`config.mk`:
```
export PLATFORM = asap7
export DESIGN_NAME = popcount_seq_flat
export DESIGN_NICKNAME = d
export VERILOG_FILES = /design/src/rtl/popcount_seq_if.sv /design/src/rtl/popcount_seq.sv /design/src/flat_wrapper.sv
export SDC_FILE = /design/constraint.sdc
export NUM_CORES = 1
export LEC_CHECK = 0
export BUFFER_PORTS_ARGS = -buffer_cell BUFx2_ASAP7_75t_R
export CORE_UTILIZATION = 58
export CORNER = BC
export CTS_CLUSTER_DIAMETER = 50
export CTS_CLUSTER_SIZE = 16
export DETAILED_ROUTE_END_ITERATION = 10
export PLACE_DENSITY = 0.86
export SLEW_MARGIN = 20
export SYNTH_ARGS = -nofsm -noshare
export SYNTH_HDL_FRONTEND = slang
export SYNTH_SLANG_ARGS = --single-unit
```
`constraint.sdc`:
```
# times in ps, capacitances in fF
create_clock -name clk -period 315 [get_ports clk]
set_input_delay 47.25 -clock clk [delete_from_list [all_inputs] [get_ports clk]]
set_output_delay 47.25 -clock clk [all_outputs]
set_load 1 [all_outputs]
```
`src/rtl/popcount_seq_if.sv`:
```
// Handshake bundle for popcount_seq: start/data/mode towards the counter,
// busy/done/count/zero back to the controller.
interface popcount_seq_if #(
    parameter int WIDTH = 8,
    parameter int CNT_W = $clog2(WIDTH + 1)
) ();
    logic             start;
    logic [WIDTH-1:0] data;
    logic             count_zeros;
    logic             busy;
    logic             done;
    logic [CNT_W-1:0] count;
    logic             zero;

    modport master (
        output start, data, count_zeros,
        input  busy, done, count, zero
    );

    modport slave (
        input  start, data, count_zeros,
        output busy, done, count, zero
    );
endinterface

```
`src/rtl/popcount_seq.sv`:
```
// Sequential population counter: shifts the loaded word right one bit per clock,
// counting the 1s that leave bit 0, and stops as soon as the remaining bits are zero.
module popcount_seq #(
    parameter int WIDTH = 8,
    parameter int CNT_W = $clog2(WIDTH + 1)
) (
    input  logic         clk,
    input  logic         rst,
    popcount_seq_if.slave bus
);
    typedef enum logic [1:0] {
        IDLE  = 2'd0,
        SHIFT = 2'd1,
        DONE  = 2'd2
    } state_t;

    state_t           state_q, state_d;
    logic [WIDTH-1:0] sr_q, sr_d;
    logic [CNT_W-1:0] count_q, count_d;
    logic             busy_q, busy_d;
    logic             done_q, done_d;
    logic             sr_zero_s;

    assign sr_zero_s = (sr_q == {WIDTH{1'b0}});

    // Next-state, datapath and registered-output decode
    always_comb begin
        state_d = state_q;
        sr_d    = sr_q;
        count_d = count_q;
        case (state_q)
            IDLE, DONE: begin
                // DONE accepts start like IDLE so operations can run back to back
                if (bus.start) begin
                    sr_d    = bus.count_zeros ? ~bus.data : bus.data;
                    count_d = {CNT_W{1'b0}};
                    state_d = SHIFT;
                end else begin
                    state_d = IDLE;
                end
            end
            SHIFT: begin
                if (sr_zero_s) begin
                    state_d = DONE;
                end else begin
                    sr_d    = {1'b0, sr_q[WIDTH-1:1]};
                    count_d = count_q + {{(CNT_W-1){1'b0}}, sr_q[0]};
                end
            end
            default: begin
                state_d = IDLE;
            end
        endcase
        busy_d = (state_d == SHIFT);
        done_d = (state_d == DONE);
    end

    // State, shift register, counter and status flops
    always_ff @(posedge clk or posedge rst) begin
        if (rst) begin
            state_q <= IDLE;
            sr_q    <= {WIDTH{1'b0}};
            count_q <= {CNT_W{1'b0}};
            busy_q  <= 1'b0;
            done_q  <= 1'b0;
        end else begin
            state_q <= state_d;
            sr_q    <= sr_d;
            count_q <= count_d;
            busy_q  <= busy_d;
            done_q  <= done_d;
        end
    end

    assign bus.busy  = busy_q;
    assign bus.done  = done_q;
    assign bus.count = count_q;
    assign bus.zero  = sr_zero_s;
endmodule

```
`src/flat_wrapper.sv`:
```
// flat-port wrapper written by rule: the top's interface ports become plain ports
module popcount_seq_flat 
#(
    parameter int WIDTH = 8,
    parameter int CNT_W = $clog2(WIDTH + 1)
)
  (clk, rst, bus_start, bus_data, bus_count_zeros, bus_busy, bus_done, bus_count, bus_zero);
  popcount_seq_if #(.WIDTH(WIDTH), .CNT_W(CNT_W)) bus_i ();
  input  logic clk;
  input  logic rst;
  input wire logic [$bits(bus_i.start)-1:0] bus_start;
  input wire logic [$bits(bus_i.data)-1:0] bus_data;
  input wire logic [$bits(bus_i.count_zeros)-1:0] bus_count_zeros;
  output wire logic [$bits(bus_i.busy)-1:0] bus_busy;
  output wire logic [$bits(bus_i.done)-1:0] bus_done;
  output wire logic [$bits(bus_i.count)-1:0] bus_count;
  output wire logic [$bits(bus_i.zero)-1:0] bus_zero;
  assign bus_i.start = bus_start;
  assign bus_i.data = bus_data;
  assign bus_i.count_zeros = bus_count_zeros;
  assign bus_busy = bus_i.busy;
  assign bus_done = bus_i.done;
  assign bus_count = bus_i.count;
  assign bus_zero = bus_i.zero;
  popcount_seq #(.WIDTH(WIDTH), .CNT_W(CNT_W)) u_core (.clk(clk), .rst(rst), .bus(bus_i));
endmodule
```
==> reports/metrics.yaml, run 1 <==
synthesis:
  syn_avg_cell_area_sq_um: 0.141
  ys_types: 25
  ys_seq_elements: 14
  yosysSeqAreaShare_pct: 42.7
  synthCells: 88
  syn-cell-area_sq_um: 12.4
  async_flop_share_pct: 100
  ys.flop_type: "DFFASRHQNx1"
  yosys_warnings: 1
timing:
  setup_viol: 0
  grt_setup_unrepaired: "no"
  fin_crit_sh_pct: 63.6
  tns_ps: 0
  hold_viol: 0
  finalCriticalPeriod_ps: 200
  relSlewSlack_pct: 74.1
  tightest_slew_ps: 83.0
  clock_skew_ps: 3.34
  setup_ws_ps: 115
  timing.fmax_mhz: 5000
  maxSlewViolCount: 0
critical_path:
  reg2reg_from: "u_core.sr_q[1]"
  cp-start-kind: "flip-flop"
  critical_path.startpoint: "u_core.sr_q[1]"
  crit_arrival_ps: 153
  path_delay_family: "simple AND/OR/NAND/NOR gates"
  critPathKind: "flip-flop to primary output"
  cp_cell_sequence: "AND4x1 -> AND5x2 -> BUFx2"
  cp_slowest_cell: "DFFASRHQNx1"
  worst-endpoint-required_ps: 268
  path_max_fanout: 4
  slowest_delay_ps: 48
  worst-path-buf-inv: 1
  crit_path_end_kind: "primary output"
pwr:
  power_frac_comb_pct: 48.6
  seq_power_share_pct: 38.0
  power.switching_w: 0.000140
  clockPowerShare_pct: 13.4
  power_leakage_nw: 7.33
  intPower_w: 0.000221
  max-vdd-ir-drop_uv: 8250
  power.share.switching_pct: 38.8
  powerDensity_mw_per_mm2: 23800
clock_network:
  clk-insertion-delay-late_ps: 32
  htreeDepth: 1
  cts_setup_buffers: 0
  clk_pin_slew_worst_paths_ps: 20
  cts_resized: 0
  cts_root_buf: "BUFx2"
  cts_sinks: 14
  cts_tree: "done"
  clk_path_buf_depth: 2
  cts_buffers: 3
  ctsHoldBuffers: 0
detailed_routing:
  via_count: 888
  drt-pass1-iter-count: 2
  wl_m3_microns: 108
  ant_nets: 0
  drc: 0
  route.detailed.wl_per_inst_microns: 1.42
  routed_wl_microns: 213
  drt_iter0_markers: 24
  via_per_inst: 5.92
  wl_m4_microns: 31
  routedLengthm2_microns: 65
die:
  ios: 19
  std_cell_rows: 16
  die_h_microns: 6.63
  dieArea_sq_um: 44.0
  initial_core_util_pct: 62.7
  fp.coreArea_sq_um: 19.8
  die_w_microns: 6.63
final_layout:
  multi_input_area_sq_um: 5.98
  area_delta_synth_final_pct: 21.9
  diodes: 0
  post-route-util_pct: 76.5
  final_common_cell: "BUFx2"
  fin_area_sq_um: 15.2
  final_cell_mix: "21 x BUFx2, 14 x DFFASRHQNx1, 14 x TIEHIx1, 13 x INVx1, 9 x AO21x1"
  n_fill_cell: 110
  drive_gt1_share_pct: 34.7
  nNetsFinal: 131
  seq_area_sq_um: 5.31
grt:
  grt_pass1_vias: 796
  grt.overflow.total: 0
  grt_pass1_wl_microns: 351
  grt_max_degree: 15
  grt_usage_pct: 6.61
placed_design:
  gp_congestion: 0.487
  hpwl_microns: 175
  placed_area_sq_um: 14.8
  port_buffers: 18
  dpl_worst_slack_ps: 143
job:
  drv_cap: 0
run_status:
  status: "complete, no violations"
min_path:
  min_path_type: "input port to asynchronous set/reset pin"
[power by group through the flow]
stage | combinational (W) | clock [W] | sequential [W]
5_1_grt | 0.000183 | 0.0000504 | 0.000139
3_5_place_dp | 0.000175 | 0 | 0.000139
3_3_place_gp | 0.000173 | 0 | 0.000138
4_1_cts | 0.000176 | 0.0000486 | 0.000137
2_1_floorplan | 0.000173 | 0 | 0.000125
6_report | 0.000175 | 0.0000484 | 0.000137
[cells in the mapped netlist, types with 2 or more instances]
cell	count	area (sq um)
OR3x1	5	0.437
NOR2x1	2	0.175
AND2x2	5	0.437
DFFASRHQNx1	14	5.31
AND3x1	6	0.525
AO32x1	4	0.467
OAI21x1	3	0.350
OR4x1	2	0.204
AND4x1	2	0.204
AO21x1	9	0.787
BUFx3	3	0.262
NAND2x1	2	0.175
XOR2x2	5	0.802
XNOR2x2	3	0.481
INVx1	13	0.569
[registers in the layout, indices dropped and copies added, names as in the netlist]
name,cells
u_core.bus.done,1
u_core.bus.count,4
u_core.sr_q,8
u_core.bus.busy,1
[worst reg2reg max path, stage by stage, from the launching register on]
cell,delay [ps]
DFFASRHQNx1,48
AND4x1,25
AND5x2,32
OA21x2,29
AO32x2,29
[per-layer routing]
metal | track usage [%] | part of all wire (%)
M6 | 0 | 0
M7 | 0 | 0
M2 | 11.9 | 31
M3 | 13.8 | 51
M5 | 3.41 | 3.8
M4 | 3.33 | 15
[layout make-up]
type	count	area share, %
clock buffer	4	2.60
inverter	14	4.13
multi-input combinational	54	39.4
sequential	14	35.0
tap	32	6.15
tie	14	4.04
timing repair buffer	18	8.65
[cells by family after synthesis]
kind of cell    after synthesis  synth area share [%]
xor+xnor                      8                  10.3
other cells                   1                 0.352
flops                        14                  42.7
compound gates               20                  16.9
buf+inv                      19                  8.91
simple gates                 26                  20.9
[path summary, 6_finish.rpt]
path | endpoint | slack [ps] | cells past startpoint
hold / removal | u_core.bus.count[2] | 31 | 2
min in group clk | u_core.sr_q[7] | 42 | 2
setup / recovery | bus_zero | 115 | 3
max in group asynchronous | u_core.bus.count[0] | 268 | 2
hold reg to reg | u_core.sr_q[5] | 52 | 2
setup reg to reg | u_core.sr_q[7] | 138 | 4
[stage by stage]
stage	power, W	instances	hold slack, ps
final	0.000361	150	30.7
after global routing	0.000373	150	33.7
after CTS	0.000361	150	31.8
after detailed placement	0.000314	146	51.1
after global placement	0.000311	146	51.4
after floorplan	0.000298	101	48.1
Note: power is estimated with default switching activity, not from simulation.
==> run 2, diff against run 1 <==
--- a/config.mk
+++ b/config.mk
@@ -6,12 +6,12 @@
 export NUM_CORES = 1
 export LEC_CHECK = 0
 export BUFFER_PORTS_ARGS = -buffer_cell BUFx2_ASAP7_75t_R
-export CORE_UTILIZATION = 58
+export CORE_UTILIZATION = 54
 export CORNER = BC
 export CTS_CLUSTER_DIAMETER = 50
 export CTS_CLUSTER_SIZE = 16
 export DETAILED_ROUTE_END_ITERATION = 10
-export PLACE_DENSITY = 0.86
+export PLACE_DENSITY = 0.81
 export SLEW_MARGIN = 20
 export SYNTH_ARGS = -nofsm -noshare
 export SYNTH_HDL_FRONTEND = slang
==> constraint.sdc (replaced) <==
# times in ps, capacitances in fF
create_clock -name clk -period 205 [get_ports clk]
set_input_delay 30.75 -clock clk [delete_from_list [all_inputs] [get_ports clk]]
set_output_delay 30.75 -clock clk [all_outputs]
set_load 1 [all_outputs]
==> run 2 against run 1 <==
- die area grew 5.2%
- largest power group unchanged
- highest routed layer unchanged
- sequential share of layout area decreased by 0.13 points
- non-clock buffer count grew 2
- sequential power up 45%
- via count rose by 0.23%
- design area grew 0.38%
==> reports/metrics.yaml, run 2 (synthesized netlist as in run 1, its figures left out) <==
detailed_routing:
  route.detailed.wl_per_inst_microns: 1.42  # about the same
  wl_m3_microns: 110  # was 108 microns
  routedLengthm2_microns: 73  # was 65 microns
  drt_iter0_markers: 11  # was 24
  via_count: 890  # was 888
  ant_nets: 0  # unchanged
  routed_wl_microns: 218  # was 213 microns
  wl_m4_microns: 19  # was 31 microns
  drc: 0  # unchanged
  drt-pass1-iter-count: 4  # was 2
  via_per_inst: 5.82  # was 5.92
die:
  ios: 19  # unchanged
  fp.coreArea_sq_um: 21.8  # was 19.8 sq um
  die_w_microns: 6.80  # was 6.63 microns
  dieArea_sq_um: 46.2  # was 44.0 sq um
  std_cell_rows: 17  # was 16
  initial_core_util_pct: 57.0  # was 62.7%
  die_h_microns: 6.80  # was 6.63 microns
critical_path:
  reg2reg_from: "u_core.sr_q[2]"  # was u_core.sr_q[1]
  cp-start-kind: "flip-flop"  # unchanged
  crit_arrival_ps: 151  # was 153 ps
  crit_path_end_kind: "primary output"  # unchanged
  path_max_fanout: 4  # unchanged
  r2r_slack_ps: 31  # was 138 ps
  critPathKind: "flip-flop to primary output"  # unchanged
  worst-endpoint-required_ps: 174  # was 268 ps
  r2r_end: "u_core.sr_q[7]"  # unchanged
  reg2reg_depth: 4  # unchanged
placed_design:
  port_buffers: 18  # unchanged
  placed_area_sq_um: 15.0  # was 14.8 sq um
  hpwl_microns: 177  # was 175 microns
  gp_congestion: 0.472  # was 0.487
timing:
  hold_viol: 0  # unchanged
  setup_viol: 0  # unchanged
  finalCriticalPeriod_ps: 182
  tightest_slew_ps: 84.5  # was 83.0 ps
  grt_setup_unrepaired: "no"  # unchanged
  tns_ps: 0  # unchanged
  relSlewSlack_pct: 73.6  # was 74.1%
  timing.fmax_mhz: 5500
  hold_ws_ps: 15.6  # was 30.7 ps
  maxSlewViolCount: 0  # unchanged
  clock_skew_ps: 2.37  # was 3.34 ps
  fin_crit_sh_pct: 88.7
final_layout:
  final_common_cell: "BUFx2"  # unchanged
  largest_reg_flops: 8  # unchanged
  nNetsFinal: 133  # was 131
  area_delta_synth_final_pct: 22.4  # was 21.9%
  top_register: "u_core.sr_q"  # unchanged
  drive_gt1_share_pct: 35.3  # was 34.7%
  final_cell_mix: "21 x BUFx2, 14 x DFFASRHQNx1, 14 x TIEHIx1, 13 x INVx1, 9 x AO21x1"  # unchanged
  fin_area_sq_um: 15.2  # about the same
  diodes: 0  # unchanged
clock_network:
  htreeDepth: 1  # unchanged
  clk_pin_slew_worst_paths_ps: 18  # was 20 ps
  clk_path_buf_depth: 2  # unchanged
  cts_tree: "done"  # unchanged
  cts_root_buf: "BUFx2"  # unchanged
  cts_setup_buffers: 0  # unchanged
  cts_sinks: 14  # unchanged
  clk-insertion-delay-late_ps: 31  # was 32 ps
  cts_resized: 0  # unchanged
  cts_buffers: 3  # unchanged
  ctsHoldBuffers: 0  # unchanged
pwr:
  powerDensity_mw_per_mm2: 35600  # was 23,800 mW/mm^2
  total_power_w: 0.000542  # was 0.000361 W
  max-vdd-ir-drop_uv: 10500  # was 8250 uV
  power_leakage_nw: 7.32  # was 7.33 nW
grt:
  grt.overflow.total: 0  # unchanged
  grt_max_degree: 15  # unchanged
  grt_usage_pct: 6.43  # was 6.61%
  grt_pass1_wl_microns: 353  # was 351 microns
  grt_pass1_vias: 843  # was 796
job:
  drv_cap: 0  # unchanged
run_status:
  status: "complete, no violations"  # unchanged
min_path:
  min_path_type: "input port to asynchronous set/reset pin"  # unchanged
## run 2: cell count changes in the layout (fill, tap and decap cells not counted)
cell	change
BUFx3	+2
BUFx8	-1
## run 2: critical path, cell delays in order (launching register included)
cell and delay, ps:
DFFASRHQNx1 47, AND4x1 25, AND5x2 32, BUFx2 16
## run 2: cell type report
class | instances | area [sq um]
Tie cell | 14 | 0.612
Clock buffer | 3 | 0.219
Multi-Input combinational cell | 54 | 5.98
Sequential cell | 14 | 5.31
Inverter | 14 | 0.627
Tap cell | 34 | 0.991
Fill cell | 135 | 6.59
Timing Repair Buffer | 20 | 1.49
## run 2: worst max path at each step
stage,startpoint,endpoint,slack (ps),depth (start not counted)
CTS,u_core.sr_q[1],bus_zero,22,3
global placement,u_core.sr_q[1],u_core.sr_q[7],36,4
detailed placement,u_core.sr_q[1],u_core.sr_q[7],34,4
floorplan,u_core.sr_q[1],u_core.sr_q[7],38,5
global route,u_core.sr_q[1],bus_zero,19,3
finish,u_core.sr_q[1],bus_zero,23,3
## run 2: stage by stage
stage | std cells | util [%] | setup slack, ps
2_1_floorplan | 101 | - | 37.7
3_3_place_gp | 150 | 68.8 | 35.9
3_5_place_dp | 150 | 68.8 | 34.3
4_1_cts | 153 | 69.8 | 22.3
5_1_grt | 153 | 69.8 | 18.6
6_report | 153 | 69.8 | 23.1
## run 2: metal layers
layer | vias up | part of all wire (%) | GRT usage, %
M4 | 18 | 8.7 | 2.00
M1 | 347 | - | -
M5 | 0 | 6.0 | 3.32
M7 | - | 0 | 0
M3 | 60 | 50 | 13.5
M2 | 465 | 33 | 12.6
M6 | 0 | 0 | 0
## run 2: power by group
part	internal, W	switching [W]
Combinational	0.000146	0.000147
Clock	0.0000199	0.0000312
Sequential	0.000160	0.0000379
Total	0.000326	0.000216
